This run uses the IHP SG13G2 PDK with a modified .lib file. The gates' delay, capacitance and power values were changed, so the results differ from those of the original IHP SG13G2. The other PDK files (.lef, .gds, wire RC) are unchanged.

[config.mk]
export PLATFORM = ihp-sg13g2
export DESIGN_NAME = transport_ctrl_mslot_flat
export DESIGN_NICKNAME = d
export VERILOG_FILES = /design/src/rtl/transport_ctrl_mslot_pkg.sv /design/src/rtl/transport_ctrl_mslot_if.sv /design/src/rtl/transport_ctrl_mslot_speed_step_gen.sv /design/src/rtl/transport_ctrl_mslot.sv /design/src/flat_wrapper.sv
export SDC_FILE = /design/constraint.sdc
export NUM_CORES = 1
export LEC_CHECK = 0
export ABC_AREA = 1
export BUFFER_PORTS_ARGS = -buffer_cell sg13g2_buf_2
export CAP_MARGIN = 0
export CORE_UTILIZATION = 30
export DETAILED_ROUTE_END_ITERATION = 8
export LIB_FILES = /design/modified/sg13g2_stdcell_typ_1p20V_25C.lib
export SYNTH_ARGS = -nofsm -noshare
export SYNTH_HDL_FRONTEND = slang
export SYNTH_SLANG_ARGS = --single-unit
export TNS_END_PERCENT = 1
[constraint.sdc]
create_clock -name clk -period 3.85 [get_ports clk]
set_input_delay 1.155 -clock clk [delete_from_list [all_inputs] [get_ports clk]]
set_output_delay 1.155 -clock clk [all_outputs]
set_load 0.05 [all_outputs]
[src/rtl/transport_ctrl_mslot_pkg.sv]
// ============================================================================
// Module : transport_pkg  (transport_ctrl_mslot shared types and helpers)
// Rev    : 1.0
// ============================================================================
`default_nettype none
package transport_pkg;

    typedef enum logic [2:0] {
        P_STOP  = 3'b000,
        P_RUN   = 3'b010,
        P_PAUSE = 3'b011,
        R_STOP  = 3'b100,
        INIT    = 3'b101,
        R_RUN   = 3'b110,
        R_PAUSE = 3'b111
    } state_t;

    typedef struct packed {
        logic       slow;
        logic [3:0] mag;
    } speed_t;

    localparam speed_t c_SPEED_1X = '{slow: 1'b0, mag: 4'd1};

    // Playback states are the ones with bit 2 clear.
    function automatic logic is_play(input state_t s);
        return !s[2];
    endfunction

    function automatic speed_t next_speed(input speed_t cur, input logic fast,
                                          input logic slow, input logic [3:0] max);
        speed_t nxt;
        nxt = cur;
        if (fast && !slow) begin
            if (!cur.slow)
                nxt.mag = (cur.mag >= max) ? max : cur.mag + 4'd1;
            else if (cur.mag <= 4'd2)
                nxt = c_SPEED_1X;
            else
                nxt.mag = cur.mag - 4'd1;
        end else if (slow && !fast) begin
            if (cur.slow || cur.mag == 4'd1) begin
                nxt.slow = 1'b1;
                nxt.mag  = (cur.mag >= max) ? max : cur.mag + 4'd1;
            end else if (cur.mag <= 4'd2) begin
                nxt = c_SPEED_1X;
            end else begin
                nxt.mag = cur.mag - 4'd1;
            end
        end
        return nxt;
    endfunction

endpackage
`default_nettype wire

[src/rtl/transport_ctrl_mslot_if.sv]
// ============================================================================
// Module : transport_ctrl_mslot_if  (key/I2S/SRAM-side bundle of the controller)
// Rev    : 1.0
// ============================================================================
`default_nettype none
interface transport_ctrl_mslot_if
    import transport_pkg::*;
#(
    parameter int ADDR_W  = 20,
    parameter int N_SLOTS = 4
);
    localparam int c_SLOT_W = $clog2(N_SLOTS);

    logic                       init_done;
    logic                       key_play;
    logic                       key_stop;
    logic                       key_fast;
    logic                       key_slow;
    logic                       mode;
    logic [c_SLOT_W-1:0]        slot_sel;
    logic                       rec_valid;
    logic                       play_adv;
    state_t                     state;
    logic [c_SLOT_W-1:0]        cur_slot;
    logic                       speed_slow;
    logic [3:0]                 speed_mag;
    logic                       rec_grant;
    logic [ADDR_W-1:0]          rec_addr;
    logic [ADDR_W-1:0]          play_addr;
    logic [ADDR_W-c_SLOT_W:0]   slot_len;

    modport slave (
        input  init_done, key_play, key_stop, key_fast, key_slow, mode,
               slot_sel, rec_valid, play_adv,
        output state, cur_slot, speed_slow, speed_mag, rec_grant,
               rec_addr, play_addr, slot_len
    );

    modport master (
        output init_done, key_play, key_stop, key_fast, key_slow, mode,
               slot_sel, rec_valid, play_adv,
        input  state, cur_slot, speed_slow, speed_mag, rec_grant,
               rec_addr, play_addr, slot_len
    );
endinterface
`default_nettype wire

[src/rtl/transport_ctrl_mslot_speed_step_gen.sv]
// ============================================================================
// Module : speed_step_gen  (per-play_adv offset step with slow-down divider)
// Rev    : 1.0
// ============================================================================
`default_nettype none
module speed_step_gen
    import transport_pkg::*;
(
    input  wire         i_clk,
    input  wire         i_rst,
    input  wire         i_clear,
    input  wire         i_adv,
    input  wire speed_t i_speed,
    output logic [3:0]  o_step
);
    logic [3:0] r_div;
    logic       w_hit;

    // >= rather than == so a speed change mid-count cannot strand the divider.
    assign w_hit = (r_div >= i_speed.mag - 4'd1);

    always_comb begin
        o_step = 4'd0;
        if (i_adv)
            o_step = i_speed.slow ? {3'd0, w_hit} : i_speed.mag;
    end

    always_ff @(posedge i_clk) begin
        if (i_rst || i_clear)
            r_div <= 4'd0;
        else if (i_adv)
            r_div <= (!i_speed.slow || w_hit) ? 4'd0 : r_div + 4'd1;
    end
endmodule
`default_nettype wire

[src/rtl/transport_ctrl_mslot.sv]
// ============================================================================
// Module : transport_ctrl_mslot  (multi-slot play/record transport, speed, SRAM addressing)
// Option : LOOP_PLAY_EN wraps playback at slot end instead of stopping.   Rev : 1.0
// ============================================================================
`default_nettype none
module transport_ctrl_mslot
    import transport_pkg::*;
#(
    parameter int ADDR_W     = 20,
    parameter int N_SLOTS    = 4,
    parameter int MAX_FACTOR = 8
) (
    input  wire                    clk,
    input  wire                    rst,
    transport_ctrl_mslot_if.slave  bus
);
    localparam int         c_SLOT_W = $clog2(N_SLOTS);
    localparam int         c_OFF_W  = ADDR_W - c_SLOT_W;
    localparam int         c_LEN_W  = c_OFF_W + 1;
    localparam int         c_SUM_W  = c_OFF_W + 5;
    localparam logic [3:0] c_MAX    = 4'(MAX_FACTOR);

    state_t              r_state;
    logic                r_mode;
    logic [c_SLOT_W-1:0] r_slot;
    speed_t              r_speed;
    logic [c_OFF_W-1:0]  r_rec_off;
    logic [c_OFF_W-1:0]  r_play_off;
    logic [c_LEN_W-1:0]  r_len [N_SLOTS];

    logic                w_rec_grant;
    logic                w_rec_last;
    logic                w_adv;
    logic                w_play_end;
    logic                w_play_stop;
    logic [c_LEN_W-1:0]  w_cur_len;
    logic [3:0]          w_step;
    logic [c_SUM_W-1:0]  w_play_sum;
    logic [c_OFF_W-1:0]  w_play_next;

    assign w_cur_len   = r_len[r_slot];
    assign w_rec_grant = bus.rec_valid && (r_state == R_RUN);
    assign w_rec_last  = w_rec_grant && (r_rec_off == {c_OFF_W{1'b1}});
    assign w_adv       = bus.play_adv && (r_state == P_RUN);

    speed_step_gen u_step (
        .i_clk   (clk),
        .i_rst   (rst),
        .i_clear (r_state == P_STOP),
        .i_adv   (w_adv),
        .i_speed (r_speed),
        .o_step  (w_step)
    );

    assign w_play_sum = c_SUM_W'(r_play_off) + c_SUM_W'(w_step);
    assign w_play_end = w_adv && (w_play_sum >= c_SUM_W'(w_cur_len));
`ifdef LOOP_PLAY_EN
    assign w_play_stop = 1'b0;
    assign w_play_next = w_play_end ? c_OFF_W'(w_play_sum - c_SUM_W'(w_cur_len))
                                    : c_OFF_W'(w_play_sum);
`else
    assign w_play_stop = w_play_end;
    assign w_play_next = w_play_end ? '0 : c_OFF_W'(w_play_sum);
`endif

    always_ff @(posedge clk) begin
        if (rst) begin
            r_state    <= INIT;
            r_mode     <= 1'b1;
            r_slot     <= '0;
            r_speed    <= c_SPEED_1X;
            r_rec_off  <= '0;
            r_play_off <= '0;
            for (int i = 0; i < N_SLOTS; i++)
                r_len[i] <= '0;
        end else begin
            r_mode  <= bus.mode;
            r_speed <= is_play(r_state) ? next_speed(r_speed, bus.key_fast, bus.key_slow, c_MAX)
                                        : c_SPEED_1X;

            if (r_state == P_STOP || r_state == R_STOP)
                r_slot <= bus.slot_sel;

            // Record offset only survives inside an active take (RUN/PAUSE).
            if (r_state == R_RUN || r_state == R_PAUSE) begin
                if (w_rec_grant) begin
                    r_rec_off     <= r_rec_off + 1'b1;
                    r_len[r_slot] <= c_LEN_W'(r_rec_off) + 1'b1;
                end
            end else begin
                r_rec_off <= '0;
            end

            case (r_state)
                INIT: if (bus.init_done) r_state <= r_mode ? R_STOP : P_STOP;
                P_STOP: begin
                    r_play_off <= '0;
                    if (r_mode)
                        r_state <= R_STOP;
                    else if (bus.key_play && w_cur_len != '0)
                        r_state <= P_RUN;
                end
                P_RUN: begin
                    if (w_adv)
                        r_play_off <= w_play_next;
                    if (bus.key_stop) begin
                        r_state    <= P_STOP;
                        r_play_off <= '0;
                    end else if (w_play_stop) begin
                        r_state <= P_STOP;
                    end else if (bus.key_play) begin
                        r_state <= P_PAUSE;
                    end
                end
                P_PAUSE: begin
                    if (r_mode) begin
                        r_state <= R_STOP;
                    end else if (bus.key_stop) begin
                        r_state    <= P_STOP;
                        r_play_off <= '0;
                    end else if (bus.key_play) begin
                        r_state <= P_RUN;
                    end
                end
                R_STOP: begin
                    if (!r_mode) begin
                        r_state    <= P_STOP;
                        r_play_off <= '0;
                    end else if (bus.key_play) begin
                        r_state <= R_RUN;
                    end
                end
                R_RUN: begin
                    if (w_rec_last || bus.key_stop)
                        r_state <= R_STOP;
                    else if (bus.key_play)
                        r_state <= R_PAUSE;
                end
                R_PAUSE: begin
                    if (!r_mode) begin
                        r_state    <= P_STOP;
                        r_play_off <= '0;
                    end else if (bus.key_stop) begin
                        r_state <= R_STOP;
                    end else if (bus.key_play) begin
                        r_state <= R_RUN;
                    end
                end
                default: r_state <= INIT;
            endcase
        end
    end

    assign bus.state      = r_state;
    assign bus.cur_slot   = r_slot;
    assign bus.speed_slow = r_speed.slow;
    assign bus.speed_mag  = r_speed.mag;
    assign bus.rec_grant  = w_rec_grant;
    assign bus.rec_addr   = {r_slot, r_rec_off};
    assign bus.play_addr  = {r_slot, r_play_off};
    assign bus.slot_len   = w_cur_len;
endmodule
`default_nettype wire
[src/flat_wrapper.sv]
// flat-port wrapper written by rule: the top's interface ports become plain ports
module transport_ctrl_mslot_flat import transport_pkg::*;
#(
    parameter int ADDR_W     = 20,
    parameter int N_SLOTS    = 4,
    parameter int MAX_FACTOR = 8
)
  (clk, rst, bus_init_done, bus_key_play, bus_key_stop, bus_key_fast, bus_key_slow, bus_mode, bus_slot_sel, bus_rec_valid, bus_play_adv, bus_state, bus_cur_slot, bus_speed_slow, bus_speed_mag, bus_rec_grant, bus_rec_addr, bus_play_addr, bus_slot_len);
  transport_ctrl_mslot_if #(.ADDR_W(ADDR_W), .N_SLOTS(N_SLOTS)) bus_i ();
  input  wire clk;
  input  wire rst;
  input wire logic [$bits(bus_i.init_done)-1:0] bus_init_done;
  input wire logic [$bits(bus_i.key_play)-1:0] bus_key_play;
  input wire logic [$bits(bus_i.key_stop)-1:0] bus_key_stop;
  input wire logic [$bits(bus_i.key_fast)-1:0] bus_key_fast;
  input wire logic [$bits(bus_i.key_slow)-1:0] bus_key_slow;
  input wire logic [$bits(bus_i.mode)-1:0] bus_mode;
  input wire logic [$bits(bus_i.slot_sel)-1:0] bus_slot_sel;
  input wire logic [$bits(bus_i.rec_valid)-1:0] bus_rec_valid;
  input wire logic [$bits(bus_i.play_adv)-1:0] bus_play_adv;
  output wire logic [$bits(bus_i.state)-1:0] bus_state;
  output wire logic [$bits(bus_i.cur_slot)-1:0] bus_cur_slot;
  output wire logic [$bits(bus_i.speed_slow)-1:0] bus_speed_slow;
  output wire logic [$bits(bus_i.speed_mag)-1:0] bus_speed_mag;
  output wire logic [$bits(bus_i.rec_grant)-1:0] bus_rec_grant;
  output wire logic [$bits(bus_i.rec_addr)-1:0] bus_rec_addr;
  output wire logic [$bits(bus_i.play_addr)-1:0] bus_play_addr;
  output wire logic [$bits(bus_i.slot_len)-1:0] bus_slot_len;
  assign bus_i.init_done = bus_init_done;
  assign bus_i.key_play = bus_key_play;
  assign bus_i.key_stop = bus_key_stop;
  assign bus_i.key_fast = bus_key_fast;
  assign bus_i.key_slow = bus_key_slow;
  assign bus_i.mode = bus_mode;
  assign bus_i.slot_sel = bus_slot_sel;
  assign bus_i.rec_valid = bus_rec_valid;
  assign bus_i.play_adv = bus_play_adv;
  assign bus_state = bus_i.state;
  assign bus_cur_slot = bus_i.cur_slot;
  assign bus_speed_slow = bus_i.speed_slow;
  assign bus_speed_mag = bus_i.speed_mag;
  assign bus_rec_grant = bus_i.rec_grant;
  assign bus_rec_addr = bus_i.rec_addr;
  assign bus_play_addr = bus_i.play_addr;
  assign bus_slot_len = bus_i.slot_len;
  transport_ctrl_mslot #(.ADDR_W(ADDR_W), .N_SLOTS(N_SLOTS), .MAX_FACTOR(MAX_FACTOR)) u_core (.clk(clk), .rst(rst), .bus(bus_i));
endmodule
[ihp-sg13g2_excerpts/config.mk]
# Excerpt of ihp-sg13g2/config.mk
# The design's config.mk overrides what is set with ?=.
export DONT_USE_CELLS += \
sg13g2_lgcp_1 \
sg13g2_sighold \
sg13g2_slgcp_1 \
sg13g2_dfrbp_2
export IO_PLACER_V ?= Metal2
export IO_PLACER_H ?= Metal3
export MIN_ROUTING_LAYER    ?= Metal2
export MAX_ROUTING_LAYER    ?= Metal5
[ihp-sg13g2_excerpts/tech.lef]
# Excerpt of ihp-sg13g2/lef/sg13g2_tech.lef
LAYER Metal1
  TYPE ROUTING ;
  DIRECTION HORIZONTAL ;
  PITCH 0.42 ;
  WIDTH 0.16 ;
END Metal1
LAYER Metal2
  TYPE ROUTING ;
  DIRECTION VERTICAL ;
  PITCH 0.48 ;
  WIDTH 0.20 ;
END Metal2
LAYER Metal3
  TYPE ROUTING ;
  DIRECTION HORIZONTAL ;
  PITCH 0.42 ;
  WIDTH 0.20 ;
END Metal3
LAYER Metal4
  TYPE ROUTING ;
  DIRECTION VERTICAL ;
  PITCH 0.48 ;
  WIDTH 0.20 ;
END Metal4
LAYER Metal5
  TYPE ROUTING ;
  DIRECTION HORIZONTAL ;
  PITCH 0.42 ;
  WIDTH 0.20 ;
END Metal5
# Excerpt of ihp-sg13g2/lef/sg13g2_stdcell.lef
SITE CoreSite
  CLASS CORE ;
  SIZE 0.48 BY 3.78 ;
END CoreSite
[ihp-sg13g2_excerpts/setRC.tcl]
# Excerpt of ihp-sg13g2/setRC.tcl
# Resistance in kohm and capacitance in pF, per um of wire. Final timing uses extracted values instead.
set_layer_rc -layer Metal2 -resistance 2.53519E-03 -capacitance 1.69121E-04
set_layer_rc -layer Metal3 -resistance 1.54329E-03 -capacitance 1.82832E-04
set_layer_rc -layer Metal4 -resistance 6.31424E-04 -capacitance 1.66454E-04
set_layer_rc -layer Metal5 -resistance 6.84051E-04 -capacitance 8.57431E-05
set_wire_rc -signal -resistance 2.07259E-03 -capacitance 1.73072E-04
set_wire_rc -clock -resistance 2.48603E-03 -capacitance 1.44812E-04
[ihp-sg13g2_excerpts/modified/cells.lib]
/* modified .lib (not the original values) */
/* Excerpt of the modified library that the flow read. It holds, for a selection of cell families,
   the type with the most instances after synthesis of run 1. It also covers part of the worst setup
   path after synthesis of run 1. Some of that path's arcs have their delay table, with only the
   index points near the path's slews and loads. Of an arc's conditions, only those that set its
   delay on the path are kept. The other tables are samples, cut to their first index points.
   Everything else is left out. */
/* /design/modified/sg13g2_stdcell_typ_1p20V_25C.lib (modified) */
library (sg13g2_stdcell_typ_1p20V_25C) {
  delay_model : table_lookup;
  capacitive_load_unit (1,pf);
  leakage_power_unit : "1pW";
  time_unit : "1ns";
  voltage_unit : "1V";
  nom_voltage : 1.2;
  power_lut_template (POWER_7x7ds1) {
    variable_1 : input_transition_time;
    variable_2 : total_output_net_capacitance;
  }
  lu_table_template (TIMING_DELAY_7x7ds1) {
    variable_1 : input_net_transition;
    variable_2 : total_output_net_capacitance;
  }
  power_lut_template (passive_POWER_7x1ds1) {
    variable_1 : input_transition_time;
  }
  cell (sg13g2_a21oi_1) {
    area : 9.072;
    cell_leakage_power : 169.426;
    pin (Y) {
      direction : "output";
      function : "!((A1*A2)+B1)";
      internal_power () {
        related_pin : "B1";
        rise_power (POWER_7x7ds1) {
          index_1 ("0.0186, 0.0966, 0.174");
          index_2 ("0.001, 0.0234, 0.039");
          values ( \
            "0.0020284, 0.00243311, 0.00239577", \
            "0.00197463, 0.00220801, 0.00225145", \
            "0.00211392, 0.00213877, 0.00219259" \
          );
        }
      }
    }
    pin (A1) {
      direction : "input";
      capacitance : 0.00373726;
    }
    pin (A2) {
      direction : "input";
      capacitance : 0.00378137;
    }
    pin (B1) {
      direction : "input";
      capacitance : 0.00356908;
    }
  }
  cell (sg13g2_a21oi_2) {
    area : 14.5152;
    pin (Y) {
      direction : "output";
      function : "!((A1*A2)+B1)";
      timing () {
        related_pin : "A1";
        timing_sense : negative_unate;
        timing_type : combinational;
        cell_rise (TIMING_DELAY_7x7ds1) {
          index_1 ("0.0186, 0.0966");
          index_2 ("0.001, 0.0468");
          values ( \
            "0.0264673, 0.110682", \
            "0.0417247, 0.130754" \
          );
        }
      }
    }
    pin (A1) {
      direction : "input";
      capacitance : 0.00720817;
    }
    pin (A2) {
      direction : "input";
      capacitance : 0.00753955;
    }
    pin (B1) {
      direction : "input";
      capacitance : 0.00699374;
    }
  }
  cell (sg13g2_and3_1) {
    area : 12.7008;
    cell_leakage_power : 335.856;
    pin (X) {
      direction : "output";
      function : "(A*B*C)";
      timing () {
        related_pin : "A";
        timing_sense : positive_unate;
        timing_type : combinational;
        cell_rise (TIMING_DELAY_7x7ds1) {
          index_1 ("0.0186, 0.0966");
          index_2 ("0.001, 0.0234, 0.039");
          values ( \
            "0.106981, 0.196955, 0.24927", \
            "0.144823, 0.235403, 0.288062" \
          );
        }
      }
    }
    pin (A) {
      direction : "input";
      capacitance : 0.00223143;
    }
    pin (B) {
      direction : "input";
      capacitance : 0.00221268;
    }
    pin (C) {
      direction : "input";
      capacitance : 0.00221978;
    }
  }
  cell (sg13g2_buf_1) {
    area : 7.2576;
    cell_leakage_power : 280.205;
    pin (X) {
      direction : "output";
      function : "A";
      timing () {
        related_pin : "A";
        timing_sense : positive_unate;
        timing_type : combinational;
        cell_rise (TIMING_DELAY_7x7ds1) {
          index_1 ("0.0186, 0.0966");
          index_2 ("0.001, 0.0234, 0.039");
          values ( \
            "0.0372757, 0.0864863, 0.119168", \
            "0.0622307, 0.111921, 0.144656" \
          );
        }
      }
    }
    pin (A) {
      direction : "input";
      capacitance : 0.00194652;
    }
  }
  cell (sg13g2_dfrbpq_1) {
    area : 48.9888;
    cell_leakage_power : 714.722;
    pin (Q) {
      direction : "output";
      function : "IQ";
      timing () {
        related_pin : "CLK";
        timing_sense : non_unate;
        timing_type : rising_edge;
        cell_rise (TIMING_DELAY_7x7ds1) {
          index_1 ("0.0186, 0.0966, 0.174");
          index_2 ("0.001, 0.0234, 0.039");
          values ( \
            "0.134428, 0.190538, 0.22779", \
            "0.166739, 0.223344, 0.260695", \
            "0.188815, 0.245315, 0.282657" \
          );
        }
      }
    }
    pin (CLK) {
      direction : "input";
      capacitance : 0.00238192;
      internal_power () {
        rise_power (passive_POWER_7x1ds1) {
          index_1 ("0.0186, 0.0966");
          values ( \
            "0.0109363, 0.0105539" \
          );
        }
      }
    }
    pin (D) {
      direction : "input";
      capacitance : 0.00122087;
    }
    pin (RESET_B) {
      direction : "input";
      capacitance : 0.00437453;
    }
    ff (IQ,IQN) {
      clear : "RESET_B'";
      clocked_on : "CLK";
      next_state : "D";
    }
  }
  cell (sg13g2_inv_1) {
    area : 5.4432;
    cell_leakage_power : 80.0141;
    pin (Y) {
      direction : "output";
      function : "!(A)";
      timing () {
        related_pin : "A";
        timing_sense : negative_unate;
        timing_type : combinational;
        cell_fall (TIMING_DELAY_7x7ds1) {
          index_1 ("0.0186, 0.0966, 0.174");
          index_2 ("0.001, 0.0234");
          values ( \
            "0.0127256, 0.0461748", \
            "0.0253979, 0.075424", \
            "0.0322604, 0.0972128" \
          );
        }
      }
    }
    pin (A) {
      direction : "input";
      capacitance : 0.00306817;
    }
  }
  cell (sg13g2_nand2_1) {
    area : 7.2576;
    cell_leakage_power : 224.238;
    pin (Y) {
      direction : "output";
      function : "!(A*B)";
    }
    pin (A) {
      direction : "input";
      capacitance : 0.00265506;
    }
    pin (B) {
      direction : "input";
      capacitance : 0.00273987;
    }
  }
  cell (sg13g2_nand2_2) {
    area : 10.8864;
    pin (Y) {
      direction : "output";
      function : "!(A*B)";
      timing () {
        related_pin : "A";
        timing_sense : negative_unate;
        timing_type : combinational;
        cell_fall (TIMING_DELAY_7x7ds1) {
          index_1 ("0.0186, 0.0966, 0.174");
          index_2 ("0.001, 0.0468");
          values ( \
            "0.0260935, 0.120778", \
            "0.0457443, 0.159692", \
            "0.0568318, 0.193492" \
          );
        }
      }
      timing () {
        related_pin : "B";
        timing_sense : negative_unate;
        timing_type : combinational;
        cell_fall (TIMING_DELAY_7x7ds1) {
          index_1 ("0.0186, 0.0966");
          index_2 ("0.001, 0.0468, 0.078");
          values ( \
            "0.0315274, 0.125194, 0.187696", \
            "0.0539142, 0.159944, 0.223119" \
          );
        }
      }
    }
    pin (A) {
      direction : "input";
      capacitance : 0.00514429;
    }
    pin (B) {
      direction : "input";
      capacitance : 0.00525608;
    }
  }
  cell (sg13g2_nor2_1) {
    area : 7.2576;
    cell_leakage_power : 126.044;
    pin (Y) {
      direction : "output";
      function : "!(A+B)";
      internal_power () {
        related_pin : "B";
        rise_power (POWER_7x7ds1) {
          index_1 ("0.0186, 0.0966");
          index_2 ("0.001, 0.0234");
          values ( \
            "0.00135263, 0.00160562", \
            "0.00130212, 0.00145224" \
          );
        }
      }
    }
    pin (A) {
      direction : "input";
      capacitance : 0.0035576;
    }
    pin (B) {
      direction : "input";
      capacitance : 0.0034153;
    }
  }
  cell (sg13g2_nor2b_2) {
    area : 12.7008;
    pin (Y) {
      direction : "output";
      function : "!(A+!B_N)";
      timing () {
        related_pin : "A";
        timing_sense : negative_unate;
        timing_type : combinational;
        cell_fall (TIMING_DELAY_7x7ds1) {
          index_1 ("0.0186, 0.0966");
          index_2 ("0.001, 0.0468, 0.078");
          values ( \
            "0.0146381, 0.0556347, 0.0819724", \
            "0.0286857, 0.0893608, 0.117841" \
          );
        }
      }
    }
    pin (A) {
      direction : "input";
      capacitance : 0.00663583;
    }
    pin (B_N) {
      direction : "input";
      capacitance : 0.00313615;
    }
  }
  cell (sg13g2_o21ai_1) {
    area : 9.072;
    cell_leakage_power : 220.354;
    pin (Y) {
      direction : "output";
      function : "!((A1+A2)*B1)";
      timing () {
        related_pin : "B1";
        timing_sense : negative_unate;
        timing_type : combinational;
        when : "(!A1 * A2)";
        cell_fall (TIMING_DELAY_7x7ds1) {
          index_1 ("0.0186, 0.0966, 0.174");
          index_2 ("0.001, 0.0234, 0.039");
          values ( \
            "0.0314485, 0.129184, 0.195376", \
            "0.0528583, 0.169852, 0.23704", \
            "0.0642272, 0.204618, 0.276363" \
          );
        }
      }
    }
    pin (A1) {
      direction : "input";
      capacitance : 0.00377614;
    }
    pin (A2) {
      direction : "input";
      capacitance : 0.00374147;
    }
    pin (B1) {
      direction : "input";
      capacitance : 0.00359479;
    }
  }
  cell (sg13g2_tiehi) {
    area : 7.2576;
    cell_leakage_power : 83.6152;
    pin (L_HI) {
      direction : "output";
      function : "1";
    }
  }
  cell (sg13g2_xnor2_1) {
    area : 14.5152;
    cell_leakage_power : 294.098;
    pin (Y) {
      direction : "output";
      function : "!(A^B)";
      timing () {
        related_pin : "A";
        timing_sense : non_unate;
        timing_type : combinational;
        cell_rise (TIMING_DELAY_7x7ds1) {
          index_1 ("0.0186, 0.0966, 0.174");
          index_2 ("0.001, 0.0234");
          values ( \
            "0.0641874, 0.21997", \
            "0.0966866, 0.257928", \
            "0.116876, 0.290713" \
          );
        }
      }
    }
    pin (A) {
      direction : "input";
      capacitance : 0.00663371;
    }
    pin (B) {
      direction : "input";
      capacitance : 0.00600421;
    }
  }
}
# results with the modified .lib
---- Cells and area after synthesis of run 1, for the excerpt's cell types ----
cells by type
  cell type                      number  area of all instances (um^2)
  inv_1                          192     1,045.1
  nor2_1                         160     1,161.2
  a21oi_1                        132     1,197.5
  dfrbpq_1                       129     6,319.6
  nand2_1                        77      558.8
  buf_1                          46      333.8
  o21ai_1                        15      136.1
  xnor2_1                        12      174.2
  nor2b_2                        5       63.5
  nand2_2                        5       54.4
  a21oi_2                        4       58.1
  and3_1                         2       25.4
  tiehi                          1       7.3
  types not in the excerpt (13)  185     1,974.4
  all cells                      965     13,109.3

---- Cell delays on the worst setup path before layout of run 1 ----
No wires, ideal clock.
launch
  path kind ............................... in2reg
  input arrival ........................... 1.1550 ns
arc by arc
  cell type      pins      edges         slew at the input (ns)  fanout  output load (pF)  cell delay (ns)
  nor2b_2        B_N -> Y  rise -> rise  0.0000                  6       0.0201            0.0919
  o21ai_1        B1 -> Y   rise -> fall  0.0757                  2       0.0103            0.0937
  nor3_2         B -> Y    fall -> rise  0.0818                  5       0.0208            0.1276
  a21oi_2        A1 -> Y   rise -> fall  0.1223                  1       0.0064            0.0518
  nor2b_2        A -> Y    fall -> rise  0.0347                  3       0.0105            0.0466
  nor2b_1        A -> Y    rise -> fall  0.0463                  1       0.0064            0.0322
  nor2b_2        A -> Y    fall -> rise  0.0256                  3       0.0138            0.0518
  nor2b_2        A -> Y    rise -> fall  0.0550                  4       0.0162            0.0378
  nor3_2         C -> Y    fall -> rise  0.0318                  5       0.0159            0.0862
  nand4_1        A -> Y    rise -> fall  0.0995                  3       0.0128            0.1719
  nor3_2         C -> Y    fall -> rise  0.1832                  4       0.0151            0.1142
  nand2_2        A -> Y    rise -> fall  0.1093                  4       0.0160            0.0861
  (+2 left out)  --        --            --                      --      --                --
  nor2_2         B -> Y    fall -> rise  0.1411                  2       0.0087            0.0652
  nand2_2        A -> Y    rise -> fall  0.0541                  2       0.0110            0.0576
  a21oi_2        A1 -> Y   fall -> rise  0.0650                  1       0.0055            0.0440
  nand2_2        B -> Y    rise -> fall  0.0442                  1       0.0068            0.0513
  nor2_2         A -> Y    fall -> rise  0.0354                  1       0.0068            0.0454
  nor2b_2        A -> Y    rise -> fall  0.0345                  3       0.0123            0.0286
  nor3_2         C -> Y    fall -> rise  0.0268                  3       0.0135            0.0770
  a21oi_2        A1 -> Y   rise -> fall  0.0894                  3       0.0131            0.0560
  nor2_2         B -> Y    fall -> rise  0.0419                  2       0.0068            0.0409
  inv_1          A -> Y    rise -> fall  0.0365                  2       0.0072            0.0260
  a21oi_1        B1 -> Y   fall -> rise  0.0203                  1       0.0021            0.0318
  nand2b_1       A_N -> Y  rise -> rise  0.0285                  1       0.0012            0.0535
at the end point
  arrival ................................. 2.9771 ns
  required time ........................... 3.7506 ns
  path slack .............................. 0.7735 ns

# results with the modified .lib
==> flow_summary.toml, run 1 <==
[cts]
cts_root_buf = "buf_8"
cts_hold_buf = 0
tritoncts.num_buffers = 49
post_cts_resized = 0
clk_pin_slew_ns = 0.02
clk_latency_ns = 0.25
clkSinkCount = 129
cts_htree_levels = 5
postCtsSetupRepairBufs = 0
clock_path_buffers = 3
cts_tree = "done"

[finish]
fin_nets = 1233
drive_above_1_share_pct = 12.8
antennaDiodeCount = 0
syn2layout_area_growth_pct = 23.6
multi_input_area_sq_um = 5320
layout_common_cells = "inv_1 (192), nor2_1 (160), a21oi_1 (132)"
final_common_cell = "inv_1"
regArea_sq_um = 6320
n_fill_cell = 2761

[die]
die_h_microns = 244
io_pins = 82
die_w_microns = 244
n_tap_cell = 0
die_area_sq_um = 59600
rows = 54
initial_utilization_pct = 30.8
fp.coreArea_sq_um = 42600

[grt]
grt_usage_pct = 6.38
grt_pass1_vias = 6820
grt_first_pass_wirelength_mm = 44.0
antenna_found_initial = 0
grt_max_degree = 17
grt_overflow = 0

[drt]
vias_per_cell = 5.46
drt_iter0_markers = 284
wl_metal2_mm = 14.9
routed_wl_mm = 28.6
routedWlPerCell_microns = 23.4
metal4_length_microns = 679
wl_metal3_mm = 12.9
drc = 0
drtPass1Iterations = 4
drtAntennaViolNets = 0
num_vias = 6663

[worst_setup_path]
endpoint_kind = "register"
reg2reg_setup_slack_ns = 1.11
reg2reg_from = "u_core.bus.state[0]"
timing.rr.end = "u_core.r_play_off[2]"
critPathMaxStageDelay_ns = 0.21
worstSetupStartpoint = "bus_play_adv"
path_class = "in2reg"
cp.arrival_ns = 3.47
crit_top_cell = "nor2b_2"
required_ns = 3.99
crit_cells = 25
critPathSlowestCell = "nand4_1"
worstSetupStartpointType = "input port"
crit_end = "u_core.r_play_off[2]"
path_buf_inv = 2
r2r_cells = 26
crit_fanout = 8
critPathTopFamily = "simple AND/OR/NAND/NOR gates"

[sta]
max_freq_mhz = 301
worstMarginPinSlew_ns = 0.366
fin_hold_ws_ns = 0.237
rsz0062_at_grt = "no"
finalHoldViolations = 0
setup_viol_count_final = 0
fin_ws_ns = 0.524
fin_crit_ns = 3.33
timing.slew.headroom_pct = 85.4
drv_fanout = 1
fin_crit_sh_pct = 86.4
fin_setup_tns_ns = 0
drv_slew = 0
skew_ns = 0.00778

[logic_synthesis]
yosysSeqAreaShare_pct = 48.2
yosys_warnings = 1
synthCells = 965
ys_ff_latch = 129
synth_cell_type_count = 26
avgSynthCellArea_sq_um = 13.6
syn-cell-area_sq_um = 13100

[power]
leakagePower_nw = 2560
p_per_area_nw_per_um2 = 210
peakVddDrop_mv = 2.96

[place]
portBuffers = 81
place_congestion = 0.473
dp_hpwl_mm = 22.6
pre_cts_slack_ns = 0.307

[outcome]
status = "complete, but fails checks"
violations = "max-fanout violations"

[min_path]
hold_class = "reg2reg"

[run]
cap_violations = 0
where the power goes:
part | total [W] | switching (W) | internal (W)
Clock | 0.00125 | 0.000458 | 0.000787
Sequential | 0.00183 | 0.0000156 | 0.00181
Combinational | 0.000324 | 0.000261 | 0.0000633
state kept, by name, summed over array words and instances (netlist names), 2 cells and up, named ones only:
register and flops:
u_core.bus.speed_mag 4, u_core.r_rec_off 18, u_core.bus.state 3, u_core.u_step.r_div 4, u_core.r_len 76, u_core.r_play_off 18, u_core.bus.cur_slot 2
worst reg2reg max path: stages (launching register included):
cell and delay [ns]:
dfrbpq_1 0.21, nor2_2 0.09, nand2_2 0.09, nor2b_2 0.10, o21ai_1 0.12, nor3_2 0.16, a21oi_2 0.06, nor2b_2 0.06
nor2b_1 0.04, nor2b_2 0.06, nor2b_2 0.04, nor3_2 0.12, nand4_1 0.21, nor3_2 0.14, nand2_2 0.10, nor3_2 0.14
nand3_1 0.17, nand2_1 0.09, nor2_1 0.03, a21oi_1 0.04, nor2b_1 0.10, nor2_2 0.03, nor2b_2 0.05, nor2b_1 0.13
buf_1 0.16, a22oi_1 0.05, nor2_1 0.05
layer usage:
metal | GRT usage (%) | vias to the layer above | share of wire [%]
Metal4 | 0.205 | 0 | 2.4
Metal5 | 0 | - | 0
Metal2 | 15.2 | 2940 | 52
Metal3 | 10.6 | 129 | 45
Metal1 | - | 3594 | -
how the worst min path moves through the flow:
stage / startpoint / cells after the start / endpoint
2_1_floorplan: u_core.r_len[0][0] / 2 / u_core.r_len[0][0]
3_3_place_gp: u_core.r_len[2][9] / 2 / u_core.r_len[2][9]
3_5_place_dp: u_core.r_len[0][3] / 2 / u_core.r_len[0][3]
4_1_cts: u_core.r_len[0][3] / 2 / u_core.r_len[0][3]
5_1_grt: u_core.r_len[0][4] / 2 / u_core.r_len[0][4]
6_report: u_core.r_len[0][3] / 2 / u_core.r_len[0][3]
final cells by class:
class,instances,area share (%)
flip-flops and latches,129,39.0
clock buffers,50,9.34
multi-input cells,593,32.8
repair buffers,127,6.59
inverters,192,6.45
tie cells,129,5.78
per-stage QoR:
step                      util [%]  cell area, sq um  cells  power (W)
after floorplan                  -             14000   1093    0.00207
after global placement        34.5             14700   1170    0.00216
after detailed placement      34.5             14700   1170    0.00216
after CTS                     38.0             16200   1220    0.00341
after global routing          38.0             16200   1220    0.00352
final                         38.0             16200   1220    0.00340
Yosys cell counts (all sizes together):
cell type,n,area (sq um)
nand4,4,43.5
xnor2,12,174
nand2b,3,27.2
nor4,9,98.0
tiehi,1,7.26
nand3b,1,12.7
nor2b,29,281
a22oi,88,955
and3,2,25.4
nor2,166,1230
a21oi,136,1260
nor3,39,390
o21ai,15,136
buf,50,419
nand2,82,613
a221oi,3,43.5
inv,192,1050
nand3,4,36.3
dfrbpq,129,6320
cells by family (layout without fill, tap and decap cells):
logic type	after synthesis	after routing	synth area share, %
flip-flops	129	129	48.2
buffers and inverters	242	369	11.2
other	1	129	0.0554
AO/OA/AOI/OAI	242	242	18.2
AND/OR/NAND/NOR	339	339	21.0
XOR/XNOR	12	12	1.33
Note: power is estimated with default switching activity, not from simulation.
==> inputs of run 2 (changes only) <==
- ABC_AREA: 1 -> default
- CORE_UTILIZATION: 30 -> 45
- clock period: 3.85 -> 3.4 ns (I/O delays scaled with it)
# results with the modified .lib
==> flow_summary.toml, run 2 <==
[place]
dp_hpwl_mm = 22.1
place_congestion = 0.485
portBuffers = 81

[worst_setup_path]
worstSetupStartpoint = "bus_play_adv"
worstSetupStartpointType = "input port"
crit_fanout = 8
path_class = "in2reg"
endpoint_kind = "register"
cp.arrival_ns = 3.20
reg2reg_from = "u_core.bus.speed_mag[1]"
required_ns = 3.55

[logic_synthesis]
ys_ff_latch = 129
synthCells = 899
synth_ff_type = "dfrbpq_1"
muxShareOfSynthArea_pct = 5.78
synthXorXnorAreaFrac_pct = 5.67
synth_compound_area_share_pct = 14.0
avgSynthCellArea_sq_um = 15.7
synth_top_area_share_pct = 44.9
synth.largest_area_cell = "dfrbpq_1"
synth_comb_area_leader = "simple AND/OR/NAND/NOR gates"
yosys_warnings = 1
synth_area_leaders = "dfrbpq_1 (45%), o21ai_1 (8.4%), mux4_1 (5.1%)"
synthTopCellsByCount = "o21ai_1 (131), dfrbpq_1 (129), buf_1 (79)"
synthSimpleGateAreaFrac_pct = 22.5
yosysSeqAreaShare_pct = 44.9
synth_cell_type_count = 33
synth_most_common_cell = "o21ai_1"
syn-cell-area_sq_um = 14100

[sta]
rsz0062_at_grt = "no"
timing.slew.headroom_pct = 86.0
fin_setup_tns_ns = 0
worstMarginPinSlew_ns = 0.351
fin_crit_sh_pct = 89.8
drv_slew = 0
fin_crit_ns = 3.05
finalHoldViolations = 0
drv_fanout = 1
setup_viol_count_final = 0
max_freq_mhz = 328
skew_ns = 0.00378

[grt]
grt_max_degree = 17
grt_usage_pct = 8.68
antenna_found_initial = 0
grt_first_pass_wirelength_mm = 45.6
grt_pass1_vias = 6968
grt_overflow = 0

[finish]
layout_common_cells = "o21ai_1 (131), dfrbpq_1 (129), tiehi (129)"
max_flop_register = "u_core.r_len"
drive_above_1_share_pct = 11.7
n_fill_cell = 1760
multi_input_area_sq_um = 6760
fin_nets = 1159
syn2layout_area_growth_pct = 20.9
largest_register_ffs = 76
regArea_sq_um = 6320
reg.largest.list = "u_core.r_len: 76 flops, u_core.r_play_off: 18 flops, u_core.r_rec_off: 18 flops"
antennaDiodeCount = 0
final_common_cell = "o21ai_1"

[drt]
wl_metal3_mm = 12.9
routedWlPerCell_microns = 25.2
wl_metal2_mm = 15.1
drtAntennaViolNets = 0
drt_iter0_markers = 433
routed_wl_mm = 28.9
drc = 0
route.top_layer_used = "Metal4"
metal4_length_microns = 832
num_vias = 6934
drtPass1Iterations = 4
vias_per_cell = 6.05

[cts]
clkSinkCount = 129
clk_latency_ns = 0.25
cts_hold_buf = 0
cts_htree_levels = 5
cts_root_buf = "buf_8"
post_cts_resized = 0
clock_path_buffers = 3
cts_tree = "done"
clk_pin_slew_ns = 0.02
tritoncts.num_buffers = 49
postCtsSetupRepairBufs = 0

[die]
die_h_microns = 212
die_w_microns = 212
io_pins = 82
die_area_sq_um = 44900
initial_utilization_pct = 45.9
n_tap_cell = 0
fp.coreArea_sq_um = 30700
rows = 46

[outcome]
violations = "max-fanout violations"
status = "complete, but fails checks"

[power]
total_power_w = 0.00376
peakVddDrop_mv = 3.42
p_per_area_nw_per_um2 = 221
leakagePower_nw = 1460

[run]
cap_violations = 0

[min_path]
hold_class = "reg2reg"
min_from = "u_core.r_len[3][14]"
[run 2: cell types whose count changed after synthesis, moves of 33 or more]
| cell | previous run | this run |
|---|---|---|
| a21oi_1 | 132 | 38 |
| a22oi_1 | 88 | 12 |
| buf_1 | 46 | 79 |
| inv_1 | 192 | 31 |
| nand3_1 | 4 | 75 |
| nor2_1 | 160 | 76 |
| o21ai_1 | 15 | 131 |
[run 2: cell type report]
class | instances | area share, %
clock buffers | 50 | 8.89
inverters | 31 | 0.991
multi-input cells | 644 | 39.7
flip-flops and latches | 129 | 37.1
tie cells | 129 | 5.50
repair buffers | 163 | 7.81
[run 2: cells by family (layout without fill, tap and decap cells)]
group,Yosys count,in the layout
mux,24,24
simple gates,361,361
buf+inv,125,244
compound gates,204,204
xor+xnor,55,55
other cells,1,129
flops,129,129
[run 2: final timing paths]
path	endpoint	slack, ns	cells past startpoint
setup reg to reg	u_core.r_play_off[15]	0.76	17
hold reg to reg	u_core.r_len[3][14]	0.25	2
setup / recovery	u_core.r_play_off[15]	0.35	17
hold / removal	u_core.r_len[3][14]	0.25	2
[run 2: per-stage QoR]
step	std cells	setup WS [ns]	hold slack [ns]	utilization, %	instance area [sq um]
floorplan	1027	0.610	0.233	-	15000
global placement	1096	0.256	0.241	50.5	15500
detailed placement	1096	0.134	0.246	50.5	15500
CTS	1146	0.401	0.249	55.4	17000
global route	1146	0.169	0.265	55.4	17000
finish	1146	0.347	0.249	55.4	17000
[run 2: worst max-delay path, cell delays in order]
cell and delay [ns]:
buf_2 0.05, nor2b_1 0.16, nand4_1 0.20, a21oi_1 0.08, o21ai_1 0.11, o21ai_1 0.28
buf_1 0.17, buf_1 0.12, o21ai_1 0.07, mux2_1 0.14, a221oi_1 0.07, a221oi_1 0.06
or4_1 0.15, and4_1 0.16, o21ai_1 0.15, buf_1 0.16, nor2_1 0.05
[run 2: layer usage]
layer,global-route usage (%),vias up
Metal3,13.8,161
Metal4,0,0
Metal5,0,-
Metal1,-,3606
Metal2,21.8,3167
[run 2: where the power goes]
part           internal (W)  switching [W]  total, W
clock              0.000891       0.000524   0.00142
sequential          0.00206      0.0000219   0.00208
combinational     0.0000944       0.000170  0.000265
